## src/rtl/div_unit_if.sv

```systemverilog
// Divider request/result bundle.
// Optional macro DIV_BY_ZERO_TRAP_EN adds the div_by_zero result flag.
interface div_unit_if #(
  parameter int DATA_WIDTH = 32
);
  logic                  start;
  logic                  signed_op;
  logic [DATA_WIDTH-1:0] dividend;
  logic [DATA_WIDTH-1:0] divisor;
  logic                  busy;
  logic                  done;
  logic [DATA_WIDTH-1:0] quotient;
  logic [DATA_WIDTH-1:0] remainder;
`ifdef DIV_BY_ZERO_TRAP_EN
  logic                  div_by_zero;

  modport master (
    output start, signed_op, dividend, divisor,
    input  busy, done, quotient, remainder, div_by_zero
  );

  modport slave (
    input  start, signed_op, dividend, divisor,
    output busy, done, quotient, remainder, div_by_zero
  );
`else
  modport master (
    output start, signed_op, dividend, divisor,
    input  busy, done, quotient, remainder
  );

  modport slave (
    input  start, signed_op, dividend, divisor,
    output busy, done, quotient, remainder
  );
`endif
endinterface

```

## src/rtl/div_unit.sv

```systemverilog
// Multi-cycle restoring divider, signed or unsigned, one quotient bit per clock.
// Optional macro DIV_BY_ZERO_TRAP_EN: a zero divisor bypasses the iterations
// and finishes one edge after start with quotient all-ones, remainder = dividend
// and div_by_zero pulsed alongside done.
//
// state | meaning
// IDLE  | waiting for start; operands sampled here only
// RUN   | one shift-subtract iteration per edge on the magnitudes
// FIX   | apply result signs, register outputs, pulse done
module div_unit #(
  parameter int DATA_WIDTH = 32
) (
  input logic        clock,
  input logic        clear,
  div_unit_if.slave  bus
);

  localparam int CW = $clog2(DATA_WIDTH + 1);

  typedef enum logic [1:0] {IDLE, RUN, FIX} state_t;

  state_t                state;
  logic [DATA_WIDTH-1:0] quo_q;
  logic [DATA_WIDTH-1:0] rem_q;
  logic [DATA_WIDTH-1:0] dvsr_q;
  logic [CW-1:0]         count;
  logic                  neg_quo;
  logic                  neg_rem;
  logic                  busy_q;
  logic                  done_q;
  logic [DATA_WIDTH-1:0] quotient_q;
  logic [DATA_WIDTH-1:0] remainder_q;
`ifdef DIV_BY_ZERO_TRAP_EN
  logic                  zero_q;
  logic                  dbz_q;
`endif

  logic [DATA_WIDTH:0]   partial;
  logic                  take;
  logic [DATA_WIDTH-1:0] rem_next;
  logic [DATA_WIDTH-1:0] dvd_mag;
  logic [DATA_WIDTH-1:0] dvs_mag;
  logic                  dvd_neg;
  logic                  dvs_neg;

  // Operand magnitudes for the IDLE sample and the restoring-step datapath.
  // The partial remainder stays below the divisor, so the difference fits in
  // DATA_WIDTH bits once the compare has said the subtract is taken.
  always_comb begin
    dvd_neg  = bus.signed_op & bus.dividend[DATA_WIDTH-1];
    dvs_neg  = bus.signed_op & bus.divisor[DATA_WIDTH-1];
    dvd_mag  = dvd_neg ? ({DATA_WIDTH{1'b0}} - bus.dividend) : bus.dividend;
    dvs_mag  = dvs_neg ? ({DATA_WIDTH{1'b0}} - bus.divisor) : bus.divisor;
    partial  = {rem_q, quo_q[DATA_WIDTH-1]};
    take     = (partial >= {1'b0, dvsr_q});
    rem_next = take ? (partial[DATA_WIDTH-1:0] - dvsr_q) : partial[DATA_WIDTH-1:0];
  end

  // Sequencer: sample, iterate, sign-fix; every output is a register.
  always_ff @(posedge clock or negedge clear) begin
    if (!clear) begin
      state       <= IDLE;
      quo_q       <= '0;
      rem_q       <= '0;
      dvsr_q      <= '0;
      count       <= '0;
      neg_quo     <= 1'b0;
      neg_rem     <= 1'b0;
      busy_q      <= 1'b0;
      done_q      <= 1'b0;
      quotient_q  <= '0;
      remainder_q <= '0;
`ifdef DIV_BY_ZERO_TRAP_EN
      zero_q      <= 1'b0;
      dbz_q       <= 1'b0;
`endif
    end else begin
      done_q <= 1'b0;
`ifdef DIV_BY_ZERO_TRAP_EN
      dbz_q  <= 1'b0;
`endif
      case (state)
        IDLE: begin
          if (bus.start) begin
            rem_q   <= '0;
            dvsr_q  <= dvs_mag;
            neg_quo <= dvd_neg ^ dvs_neg;
            neg_rem <= dvd_neg;
            count   <= CW'(DATA_WIDTH);
            busy_q  <= 1'b1;
`ifdef DIV_BY_ZERO_TRAP_EN
            // A trapped divide reports the raw dividend, so skip the magnitude.
            if (bus.divisor == '0) begin
              zero_q <= 1'b1;
              quo_q  <= bus.dividend;
              state  <= FIX;
            end else begin
              zero_q <= 1'b0;
              quo_q  <= dvd_mag;
              state  <= RUN;
            end
`else
            quo_q   <= dvd_mag;
            state   <= RUN;
`endif
          end
        end
        RUN: begin
          quo_q <= {quo_q[DATA_WIDTH-2:0], take};
          rem_q <= rem_next;
          count <= count - CW'(1);
          if (count == CW'(1)) begin
            state <= FIX;
          end
        end
        FIX: begin
`ifdef DIV_BY_ZERO_TRAP_EN
          if (zero_q) begin
            quotient_q  <= '1;
            remainder_q <= quo_q;
            dbz_q       <= 1'b1;
          end else begin
            quotient_q  <= neg_quo ? ({DATA_WIDTH{1'b0}} - quo_q) : quo_q;
            remainder_q <= neg_rem ? ({DATA_WIDTH{1'b0}} - rem_q) : rem_q;
          end
          zero_q <= 1'b0;
`else
          quotient_q  <= neg_quo ? ({DATA_WIDTH{1'b0}} - quo_q) : quo_q;
          remainder_q <= neg_rem ? ({DATA_WIDTH{1'b0}} - rem_q) : rem_q;
`endif
          count  <= '0;
          done_q <= 1'b1;
          busy_q <= 1'b0;
          state  <= IDLE;
        end
        default: begin
          state  <= IDLE;
          busy_q <= 1'b0;
        end
      endcase
    end
  end

  assign bus.busy      = busy_q;
  assign bus.done      = done_q;
  assign bus.quotient  = quotient_q;
  assign bus.remainder = remainder_q;
`ifdef DIV_BY_ZERO_TRAP_EN
  assign bus.div_by_zero = dbz_q;
`endif

endmodule

```

## src/flat_wrapper.sv

```systemverilog
// flat-port wrapper written by rule: the top's interface ports become plain ports
module div_unit_flat 
#(
  parameter int DATA_WIDTH = 32
)
  (clock, clear, bus_start, bus_signed_op, bus_dividend, bus_divisor, bus_busy, bus_done, bus_quotient, bus_remainder);
  div_unit_if #(.DATA_WIDTH(DATA_WIDTH)) bus_i ();
  input logic clock;
  input logic clear;
  input wire logic [$bits(bus_i.start)-1:0] bus_start;
  input wire logic [$bits(bus_i.signed_op)-1:0] bus_signed_op;
  input wire logic [$bits(bus_i.dividend)-1:0] bus_dividend;
  input wire logic [$bits(bus_i.divisor)-1:0] bus_divisor;
  output wire logic [$bits(bus_i.busy)-1:0] bus_busy;
  output wire logic [$bits(bus_i.done)-1:0] bus_done;
  output wire logic [$bits(bus_i.quotient)-1:0] bus_quotient;
  output wire logic [$bits(bus_i.remainder)-1:0] bus_remainder;
  assign bus_i.start = bus_start;
  assign bus_i.signed_op = bus_signed_op;
  assign bus_i.dividend = bus_dividend;
  assign bus_i.divisor = bus_divisor;
  assign bus_busy = bus_i.busy;
  assign bus_done = bus_i.done;
  assign bus_quotient = bus_i.quotient;
  assign bus_remainder = bus_i.remainder;
  div_unit #(.DATA_WIDTH(DATA_WIDTH)) u_core (.clock(clock), .clear(clear), .bus(bus_i));
endmodule
```

## config.mk

```make
export PLATFORM = asap7
export DESIGN_NAME = div_unit_flat
export DESIGN_NICKNAME = d
export VERILOG_FILES = /design/src/rtl/div_unit_if.sv /design/src/rtl/div_unit.sv /design/src/flat_wrapper.sv
export SDC_FILE = /design/constraint.sdc
export NUM_CORES = 1
export LEC_CHECK = 0
export ABC_CLOCK_PERIOD_IN_PS = 970
export BUFFER_PORTS_ARGS = -buffer_cell BUFx2_ASAP7_75t_R
export CORE_MARGIN = 0.75
export CORE_UTILIZATION = 55
export CORNER = TC
export DETAILED_ROUTE_END_ITERATION = 16
export GPL_ROUTABILITY_DRIVEN = 0
export GPL_TIMING_DRIVEN = 0
export HOLD_SLACK_MARGIN = 3.0
export PLACE_DENSITY = 0.87
export SETUP_SLACK_MARGIN = 15.0
export SLEW_MARGIN = 20
export SYNTH_ARGS = -nofsm -noshare
export SYNTH_HDL_FRONTEND = slang
export SYNTH_SLANG_ARGS = --single-unit
```

## constraint.sdc

```tcl
# times in ps, capacitances in fF
create_clock -name clock -period 970 [get_ports clock]
set_input_delay 97 -clock clock [delete_from_list [all_inputs] [get_ports clock]]
set_output_delay 97 -clock clock [all_outputs]
set_load 5 [all_outputs]
```

==> results_dict.tcl, run 1 <==
set metrics [dict create \
    diodes 0 \
    worstPathRequired_ps 1035 \
    clock_latency_ps 89 \
    period_share_pct 55.9 \
    die_h_um 20.1 \
    crit_buf_inv 4 \
    m2_length_mm 1.48 \
    ys_ff_latch 172 \
    crit_path_max_incr_delay_ps 77 \
    initial_core_util_pct 55.8 \
    path_delay_family "compound AO/OA/AOI/OAI gates" \
    slew_headroom_pct 45.4 \
    min_period_ps 542 \
    rows 68 \
    netlist_instances 1422 \
    crit_chain "INVx1 -> OA211x2 -> AOI221x1 -> AO21x1 -> AO21x1 -> AND4x1 -> OA21x2 -> BUFx2 -> NOR2x1 -> BUFx2 -> BUFx2 -> AO221x1 -> OAI21x1" \
    htree_levels 4 \
    multi_input_area_um2 113 \
    status "finished, final reports clean" \
    drt_first_pass_iters 4 \
    ios 134 \
    power.leakage_nw 161 \
    power_mw 1.85 \
    dpl.hpwl_mm 3.45 \
    path_max_fanout 10 \
    max_freq_ghz 1.84 \
    fin_tns_setup_ps 0 \
    ant_nets 0 \
    portBuffers 132 \
    irDropWorstVdd_v 0.00286 \
    wl_m3_mm 2.13 \
    setup_viol 0 \
    intPower_mw 1.07 \
    crit_top_cell "BUFx2" \
    clock-sinks 172 \
    wire_per_inst_um 2.31 \
    synth.avg_cell_area_um2 0.134 \
    power.density_nw_per_um2 8480 \
    finalCoreUtilization_pct 63.8 \
    cts_tree "done" \
    min_path_type "input port to asynchronous set/reset pin" \
    maxCapViolCount 0 \
    clockRootBuffer "BUFx4" \
    critical_path_class "flip-flop to flip-flop" \
    wl_m4_um 665 \
    cp_slowest_cell "DFFASRHQNx1" \
    drive_gt1_share_pct 40.8 \
    worst_pin_slew_ps 175 \
    pwr-share-comb_pct 66.9 \
    synth.cell_area_um2 190 \
    pwr-share-seq_pct 23.8 \
    path_clk_slew_ps 20 \
    fillerInstances 1767 \
    p_sw_uw 780 \
    drc 0 \
    viasPerCell 7.81 \
    hold_viol 0 \
    fp.dieArea_um2 404 \
    yosysUniqueCellTypes 39 \
    top_layer_used "M6" \
    seq_area_frac_synth_pct 34.3 \
    switching_share_pct 42.3 \
    cts_buffers 17 \
    gr-usage-all-layers_pct 13.0 \
    seqCellArea_um2 65.2 \
    cp-start-kind "flip-flop" \
    ys.warnings.count 1 \
    clockBufferDepth 2 \
    pwr-share-clk_pct 9.3 \
    dieWidth_um 20.1 \
    dr.first_iter.drc_count 420 \
    grt_pass1_vias 13200 \
    grt_pass1_wl_mm 6.77 \
    crit_arrival_ps 607 \
    coreArea_um2 341 \
    drt-total-wl_mm 4.38 \
    end_kind "flip-flop" \
    worst_clock_skew_ps 6.77 \
    area_growth_pct 14.4 \
    grt_overflow 0 \
    grt_max_degree 69 \
    rsz0062_at_grt "no" \
    drv_slew 0 \
    vias 14800 \
    finalNetCount 1816 \
]
## power groups by stage
stage / Clock [mW] / Combinational, mW / Sequential [mW]
global placement: 0 / 1.20 / 0.440
detailed placement: 0 / 1.22 / 0.442
finish: 0.171 / 1.24 / 0.440
global route: 0.178 / 1.28 / 0.444
floorplan: 0 / 1.07 / 0.422
CTS: 0.171 / 1.23 / 0.437
## metal layers
layer / vias up / global-route usage [%]
M7: - / 0
M6: 0 / 0
M5: 4 / 2.62
M4: 132 / 3.22
M3: 1273 / 26.1
M2: 7995 / 31.4
M1: 5390 / -
## per-stage QoR
step | cells | instance area (um^2) | hold WS, ps | setup WS [ps]
global route | 1895 | 218 | 17.9 | 422
CTS | 1894 | 218 | 8.68 | 438
detailed placement | 1863 | 212 | 64.4 | 398
global placement | 1861 | 211 | 62.5 | 402
finish | 1895 | 218 | 18.0 | 428
floorplan | 1593 | 198 | 60.2 | 450
## path summary, 6_finish.rpt
path | start | to | slack [ps] | cells past startpoint
max in group asynchronous | clear | u_core.rem_q[16] | 815 | 3
min | clear | u_core.quo_q[14] | 18 | 2
max | u_core.dvsr_q[1] | u_core.quo_q[0] | 428 | 13
max reg2reg | u_core.dvsr_q[1] | u_core.quo_q[0] | 428 | 13
min in group clock | bus_divisor[0] | u_core.dvsr_q[0] | 37 | 2
min reg2reg | u_core.count[4] | u_core.count[4] | 64 | 1
## cell type report
cell class / instances / area share [%]
clock inverters: 13 / 0.830
inverters: 127 / 2.55
multi-input cells: 1027 / 51.7
plain buffers: 95 / 3.22
flip-flops and latches: 172 / 30.0
well taps: 136 / 1.82
tie cells: 172 / 3.46
clock buffers: 18 / 1.58
repair buffers: 135 / 4.89
## cell families after synthesis
family / count (synthesis) / share of synthesized area, %
buffers and inverters: 222 / 6.60
adders and majority gates: 7 / 0.521
AOI/OAI and AO/OA: 465 / 25.9
other: 1 / 0.0230
xor gates and xnor gates: 171 / 14.4
DFF: 172 / 34.3
and+or+nand+nor: 384 / 18.3
## Yosys cell counts (all sizes together)
cell       number  area, um^2
AOI221          1       0.204
OA31            1       0.219
NOR2           21        1.84
XNOR2         123        19.7
AOI211          7        1.22
AO31            1       0.233
AND5           16        1.87
OAI21          58        6.77
OR3            59        5.16
MAJ             6       0.787
NOR3            3       0.481
OA21          100        10.2
AO211           1       0.233
NAND2          53        4.64
AND3           59        5.18
OAI22          19        2.77
AO32           39        4.55
BUF            95        7.01
OR5             5       0.583
DFFASRHQN     172        65.2
AOI22           2       0.292
OR4            10        1.02
AO21          182        15.9
OR2            32        2.80
AO221           9        1.31
AO22            7       0.919
INV           127        5.55
AOI21          10        1.17
AND4           11        1.12
OA211          25        2.92
XOR2           48        7.70
OA22            3       0.437
TIEHI           1      0.0437
AND2          115        10.1
FA              1       0.204
## sequential cells by signal, indices dropped and copies added, names as in the netlist, 2 cells and up
name	count
u_core.bus.quotient	32
u_core.bus.remainder	32
u_core.dvsr_q	32
u_core.quo_q	32
u_core.rem_q	32
u_core.count	6
u_core.state	2
## placed cells by master (no fill, tap or decap), types with 53 or more instances in the layout
cell type / synthesis / final
AND2x2: 115 / 115
INVx1: 127 / 127
OA21x2: 100 / 100
AO21x1: 181 / 181
AND3x1: 58 / 58
XNOR2x2: 123 / 123
OAI21x1: 58 / 58
DFFASRHQNx1: 172 / 172
NAND2x1: 53 / 53
BUFx2: 93 / 226
TIEHIx1: 1 / 172
OR3x1: 59 / 59
## timing repair
item,4_1_cts,5_1_grt
setup buffers,0,0
gates resized for setup,0,0
hold endpoints to repair,0,1
hold buffers,0,1
No activity file was read; power rests on OpenSTA's default activity.
==> run 2: changes to the inputs <==
--- a/config.mk
+++ b/config.mk
@@ -5,7 +5,8 @@
 export SDC_FILE = /design/constraint.sdc
 export NUM_CORES = 1
 export LEC_CHECK = 0
-export ABC_CLOCK_PERIOD_IN_PS = 970
+export ABC_AREA = 1
+export ABC_CLOCK_PERIOD_IN_PS = 520
 export BUFFER_PORTS_ARGS = -buffer_cell BUFx2_ASAP7_75t_R
 export CORE_MARGIN = 0.75
 export CORE_UTILIZATION = 55
==> constraint.sdc (replaced) <==
# times in ps, capacitances in fF
create_clock -name clock -period 520 [get_ports clock]
set_input_delay 52 -clock clock [delete_from_list [all_inputs] [get_ports clock]]
set_output_delay 52 -clock clock [all_outputs]
set_load 5 [all_outputs]
==> run 2 against run 1 <==
Net effect:
- utilization is 0.88 points lower
- sequential share of layout area is 3.4 points lower
- setup slack worse by 320 ps
- synthesized cell count is 23% higher
- area after synthesis is 13% higher
- clock power is 95% higher
- die area is 12% higher
- critical endpoint is now u_core.rem_q[14]
==> results_dict.tcl, run 2 <==
set metrics [dict create \
    status "finished, final reports clean" \
    cp_slowest_cell "DFFASRHQNx1" \
    drt_first_pass_iters 4 \
    pwr-share-seq_pct 27.8 \
    ys_ff_latch 172 \
    path_max_fanout 10 \
    rsz0062_at_grt "no" \
    rows 73 \
    cts_tree "done" \
    slew_headroom_pct 33.7 \
    setup_viol 0 \
    clockBufferDepth 2 \
    drc 0 \
    period_share_pct 79.1 \
    crit_chain "XNOR2x2 -> AND2x2 -> OAI21x1 -> OAI21x1 -> AOI21x1 -> OAI21x1 -> AOI21x1 -> BUFx6f -> BUFx12f -> NOR2x1 -> OAI21x1" \
    viasPerCell 7.12 \
    portBuffers 133 \
    die_h_um 21.3 \
    hold_viol 0 \
    irDropWorstVdd_v 0.00336 \
    fp.dieArea_um2 453 \
    end_kind "flip-flop" \
    synth.cell_area_um2 215 \
    cp-start-kind "flip-flop" \
    ys_top_cells_by_area "DFFASRHQNx1 30%, NOR2x1 8.6%, OAI21x1 8.5%" \
    p_sw_uw 805 \
    yosysUniqueCellTypes 42 \
    final_common_cell "INVx1" \
    dieWidth_um 21.3 \
    crit_top_cell "OAI21x1" \
    cts_resized 0 \
    dp_cells 2201 \
    fin_tns_setup_ps 0 \
    ant_nets 0 \
    path_clk_slew_ps 19 \
    ios 134 \
    power.density_nw_per_um2 7330 \
    worst_clock_skew_ps 6.65 \
    cts_hold_buf 21 \
    clock-sinks 172 \
    pwr-share-comb_pct 53.6 \
    switching_share_pct 44.8 \
    power.leakage_nw 198 \
    min_path_type "input port to flip-flop" \
    finalNetCount 2164 \
    ys.warnings.count 1 \
    maxCapViolCount 0 \
    dpl_cell_area_um2 238 \
    grt_max_degree 64 \
    initial_core_util_pct 55.2 \
    worstPathRequired_ps 588 \
    power_mw 1.80 \
    gr-usage-all-layers_pct 13.0 \
    vias 16000 \
    critical_path_class "flip-flop to flip-flop" \
    intPower_uw 992 \
    synth.avg_cell_area_um2 0.123 \
    crit_arrival_ps 480 \
    postSynth.asyncResetShare_pct 100 \
    wire_per_inst_um 2.12 \
    worst_pin_slew_ps 212 \
    drt-total-wl_mm 4.78 \
    pwr-share-clk_pct 18.5 \
    ys.flop_type "DFFASRHQNx1" \
    area_growth_pct 14.0 \
    final_cell_mix "283 x INVx1, 212 x NOR2x1, 209 x BUFx2" \
    grt_pass1_vias 14900 \
    htree_levels 4 \
    dr.first_iter.drc_count 212 \
    clockRootBuffer "BUFx4" \
    dpl.hpwl_mm 3.98 \
    coreArea_um2 390 \
    grt_overflow 0 \
    stdcell_count 2253 \
    postCtsSetupBuffers 0 \
    seq_area_frac_synth_pct 30.3 \
    max_freq_ghz 2.43 \
    clock_latency_ps 90 \
    netlist_instances 1749 \
    synth_largest_area_cell "DFFASRHQNx1" \
    diodes 0 \
    synth_top_area_share_pct 30.3 \
    synth_most_common_cell "INVx1" \
    stdcell_area_um2 245 \
    ys_top_cells_by_count "283 x INVx1, 212 x NOR2x1, 199 x AO21x1" \
    crit_path_max_incr_delay_ps 92 \
    drv_slew 0 \
    cts_buffers 17 \
    drive_gt1_share_pct 25.8 \
    grt_pass1_wl_mm 7.54 \
    min_period_ps 411 \
]
run 2: changes by cell type in the layout (fill, tap and decap cells not counted), sizes merged, moves of 40 or more:
cell,change
NAND2,+106
AND2,-40
XOR2,+59
AOI21,+66
OAI21,+98
OA21,-64
XNOR2,-72
NOR2,+194
OR3,-45
INV,+157
run 2: cells by family (layout without fill, tap and decap cells):
group | Yosys count | in the layout | share of synthesized area, %
AO/OA/AOI/OAI | 484 | 484 | 23.5
XOR/XNOR | 158 | 158 | 11.8
adder cells (fa/ha/maj) | 3 | 3 | 0.217
buffers and inverters | 354 | 541 | 8.50
flip-flops | 172 | 172 | 30.3
other | 1 | 172 | 0.0203
AND/OR/NAND/NOR | 577 | 577 | 25.7
run 2: worst max-delay path: cells and delay by family, from the launching register on:
kind | cells | cell delay, ps
buffers and inverters | 2 | 55
flip-flops | 1 | 92
AND/OR/NAND/NOR | 2 | 37
AO/OA/AOI/OAI | 6 | 146
XOR/XNOR | 1 | 50
run 2: area by class of cell:
cell class	instances	area, um^2
clock inverters	11	2.29
clock buffers	20	3.82
inverters	289	12.7
well taps	146	4.26
multi-input cells	1222	132
fillers	1936	144
repair buffers	156	12.2
tie cells	172	7.52
flip-flops and latches	172	65.2
plain buffers	65	5.55
run 2: per-layer routing:
metal  global-route usage (%)  routed length (um)
M2                       30.0                1660
M4                       3.15                 588
M3                       27.5                2420
M6                          0                   0
M5                       2.29                 105
M7                          0                   6
run 2: power groups by stage:
stage	combinational, mW	sequential (mW)	clock [mW]
3_5_place_dp	0.952	0.505	0
4_1_cts	0.958	0.497	0.334
5_1_grt	1.00	0.504	0.346
2_1_floorplan	0.848	0.484	0
6_report	0.964	0.500	0.333
3_3_place_gp	0.937	0.504	0
run 2: stage by stage:
stage | hold WS [ps] | util (%) | setup slack (ps)
finish | 7.70 | 62.9 | 109
global route | 3.79 | 62.9 | 96.9
CTS | 5.45 | 62.9 | 113
detailed placement | 57.9 | 61.0 | 113
global placement | 62.2 | 60.7 | 113
floorplan | 30.8 | - | 153
run 2: worst paths after layout:
| check | startpoint | slack [ps] | cells after the start | endpoint |
|---|---|---|---|---|
| setup / recovery | u_core.rem_q[0] | 109 | 11 | u_core.rem_q[14] |
| hold / removal | bus_dividend[30] | 8 | 5 | u_core.quo_q[30] |
| setup reg to reg | u_core.rem_q[0] | 109 | 11 | u_core.rem_q[14] |
| hold reg to reg | u_core.quo_q[2] | 62 | 1 | u_core.quo_q[2] |
| max in group asynchronous | clear | 366 | 6 | u_core.rem_q[9] |
| min in group asynchronous | clear | 23 | 5 | u_core.bus.quotient[3] |
==> run 3: changes to the inputs <==
--- a/config.mk
+++ b/config.mk
@@ -6,7 +6,7 @@
 export NUM_CORES = 1
 export LEC_CHECK = 0
 export ABC_AREA = 1
-export ABC_CLOCK_PERIOD_IN_PS = 520
+export ABC_CLOCK_PERIOD_IN_PS = 380
 export BUFFER_PORTS_ARGS = -buffer_cell BUFx2_ASAP7_75t_R
 export CORE_MARGIN = 0.75
 export CORE_UTILIZATION = 55
==> constraint.sdc (replaced) <==
# times in ps, capacitances in fF
create_clock -name clock -period 380 [get_ports clock]
set_input_delay 38 -clock clock [delete_from_list [all_inputs] [get_ports clock]]
set_output_delay 38 -clock clock [all_outputs]
set_load 5 [all_outputs]
==> run 3 against run 2 <==
Net effect:
- setup slack lost 100 ps
- sequential share of layout area shrank 2.0 points
- clock skew grew 0.30 ps
- die area is the same
- hold slack lost 2.1 ps
- clock-buffer cell count is the same
- flip-flop and latch count is the same
- cell area grew 8.0%
- routed wire length grew 12%
- critical path type unchanged
==> results_dict.tcl, run 3 (synthesis results as in run 2) <==
set metrics [dict create \
    end_kind "flip-flop" \
    wire_per_inst_um 2.20 \
    crit_cells 14 \
    fp.dieArea_um2 453 \
    initial_core_util_pct 55.2 \
    ant_nets 0 \
    portBuffers 133 \
    grt_pass1_vias 15700 \
    maxCapViolCount 0 \
    path_clk_slew_ps 19 \
    path_delay_family "buffers and inverters" \
    pwr-share-clk_pct 17.0 \
    pwr-share-comb_pct 59.7 \
    gr-usage-all-layers_pct 14.0 \
    area_growth_pct 23.1 \
    final_cell_mix "268 x INVx1, 256 x BUFx2, 201 x NOR2x1" \
    clockBufferDepth 2 \
    worst_clock_skew_ps 6.95 \
    dr.first_iter.drc_count 299 \
    crit_chain "XNOR2x2 -> NAND2x1 -> INVx1 -> NAND2x1 -> INVx1 -> AND2x2 -> NAND2x2 -> OAI21x1 -> AOI21x1 -> BUFx3 -> BUFx6f -> BUFx12f -> AO21x1 -> OAI21x1" \
    critical_path_class "flip-flop to flip-flop" \
    dpl.hpwl_mm 3.98 \
    max_freq_ghz 2.67 \
    period_share_pct 98.6 \
    cp-start-kind "flip-flop" \
    crit_buf_inv 5 \
    p_sw_mw 1.22 \
    final_common_cell "INVx1" \
    dieWidth_um 21.3 \
    switching_share_pct 43.7 \
    finalNetCount 2349 \
    vias 17200 \
    drt-total-wl_mm 5.36 \
    cp_slowest_cell "DFFASRHQNx1" \
    ios 134 \
    clockRootBuffer "BUFx4" \
    min_period_ps 375 \
    cts_tree "done" \
    cts_buffers 17 \
    diodes 0 \
    ff2ff_setup_slack_ps 5 \
    whs_ps 5.55 \
    htree_levels 4 \
    clock-sinks 172 \
    irDropWorstVdd_v 0.00490 \
    coreArea_um2 390 \
    grt_pass1_wl_mm 8.09 \
    drive_gt1_share_pct 33.5 \
    grt_overflow 0 \
    rows 73 \
    min_path_cells 5 \
    die_h_um 21.3 \
    crit_path_max_incr_delay_ps 76 \
    clock_latency_ps 91 \
    slew_headroom_pct 56.5 \
    rsz0062_at_grt "yes" \
    intPower_mw 1.58 \
    power.density_nw_per_um2 10600 \
    worstPathRequired_ps 449 \
    pwr-share-seq_pct 23.3 \
    drc 0 \
    power_mw 2.80 \
    drv_slew 0 \
    worst_pin_slew_ps 139 \
    min_path_type "input port to flip-flop" \
    drt_first_pass_iters 4 \
    power.leakage_nw 226 \
    path_max_fanout 10 \
    setup_viol 0 \
    worstRegToRegCells 14 \
    viasPerCell 7.07 \
    hold_viol 0 \
    status "finished, final reports clean" \
    grt_max_degree 63 \
    crit_arrival_ps 443 \
]
run 3: changes by cell type in the layout (fill, tap and decap cells not counted), sizes merged:
cell,delta
BUF,+185
INV,-1
CKINVDC,+2
run 3: routing by layer:
| layer | GRT usage, % | vias to the layer above | wire length (um) |
|---|---|---|---|
| M2 | 31.8 | 9173 | 1690 |
| M1 | - | 6443 | - |
| M4 | 4.01 | 204 | 778 |
| M3 | 29.1 | 1400 | 2690 |
| M5 | 3.21 | 13 | 180 |
| M7 | 0 | - | 9 |
| M6 | 0 | 2 | 7 |
run 3: path summary, 6_finish.rpt:
check | from | to
worst min-delay path | bus_divisor[2] | u_core.dvsr_q[2]
worst min register to register | u_core.quo_q[7] | u_core.quo_q[7]
worst max register to register | u_core.rem_q[7] | u_core.rem_q[22]
max in group asynchronous | clear | u_core.rem_q[23]
worst max-delay path | u_core.rem_q[7] | u_core.rem_q[22]
min in group asynchronous | clear | u_core.quo_q[5]
run 3: cell type report:
type | instances | area (um^2)
well taps | 146 | 4.26
clock buffers | 20 | 3.95
clock inverters | 12 | 2.89
repair buffers | 341 | 28.7
multi-input cells | 1222 | 133
tie cells | 172 | 7.52
inverters | 289 | 13.0
plain buffers | 65 | 5.83
fillers | 1671 | 125
flip-flops and latches | 172 | 65.2
run 3: per-stage QoR:
| stage | util [%] | worst slack, ps | setup TNS (ps) | cells | area [um^2] |
|---|---|---|---|---|---|
| final | 68.0 | 5.50 | 0 | 2439 | 265 |
| after global routing | 68.0 | -2.43 | -5.84 | 2439 | 265 |
| after CTS | 65.9 | 9.23 | 0 | 2373 | 257 |
| after detailed placement | 61.0 | -27.0 | -726 | 2201 | 238 |
| after global placement | 60.7 | -26.9 | -689 | 2199 | 237 |
| after floorplan | - | 15.1 | 0 | 1920 | 223 |
run 3: power groups by stage:
| stage | registers, mW | logic, mW | clock network (mW) |
|---|---|---|---|
| after global placement | 0.690 | 1.28 | 0 |
| after CTS | 0.650 | 1.50 | 0.476 |
| after floorplan | 0.662 | 1.16 | 0 |
| after detailed placement | 0.692 | 1.30 | 0 |
| final | 0.652 | 1.67 | 0.477 |
| after global routing | 0.656 | 1.73 | 0.494 |
run 3: repair_timing:
action                                 in CTS  in global routing
endpoints found under the hold margin     106                  2
hold buffers                               69                  2
pin swaps                                  19                 40
setup buffers                              69                 61
cloned                                      2                  1
setup endpoints to repair                  55                 58
gates resized for setup                    26                 35
run 3: worst min-delay path: stages:
cell	delay, ps
BUFx2	15
BUFx2	22
OAI21x1	8
AO21x1	19
OAI21x1	8
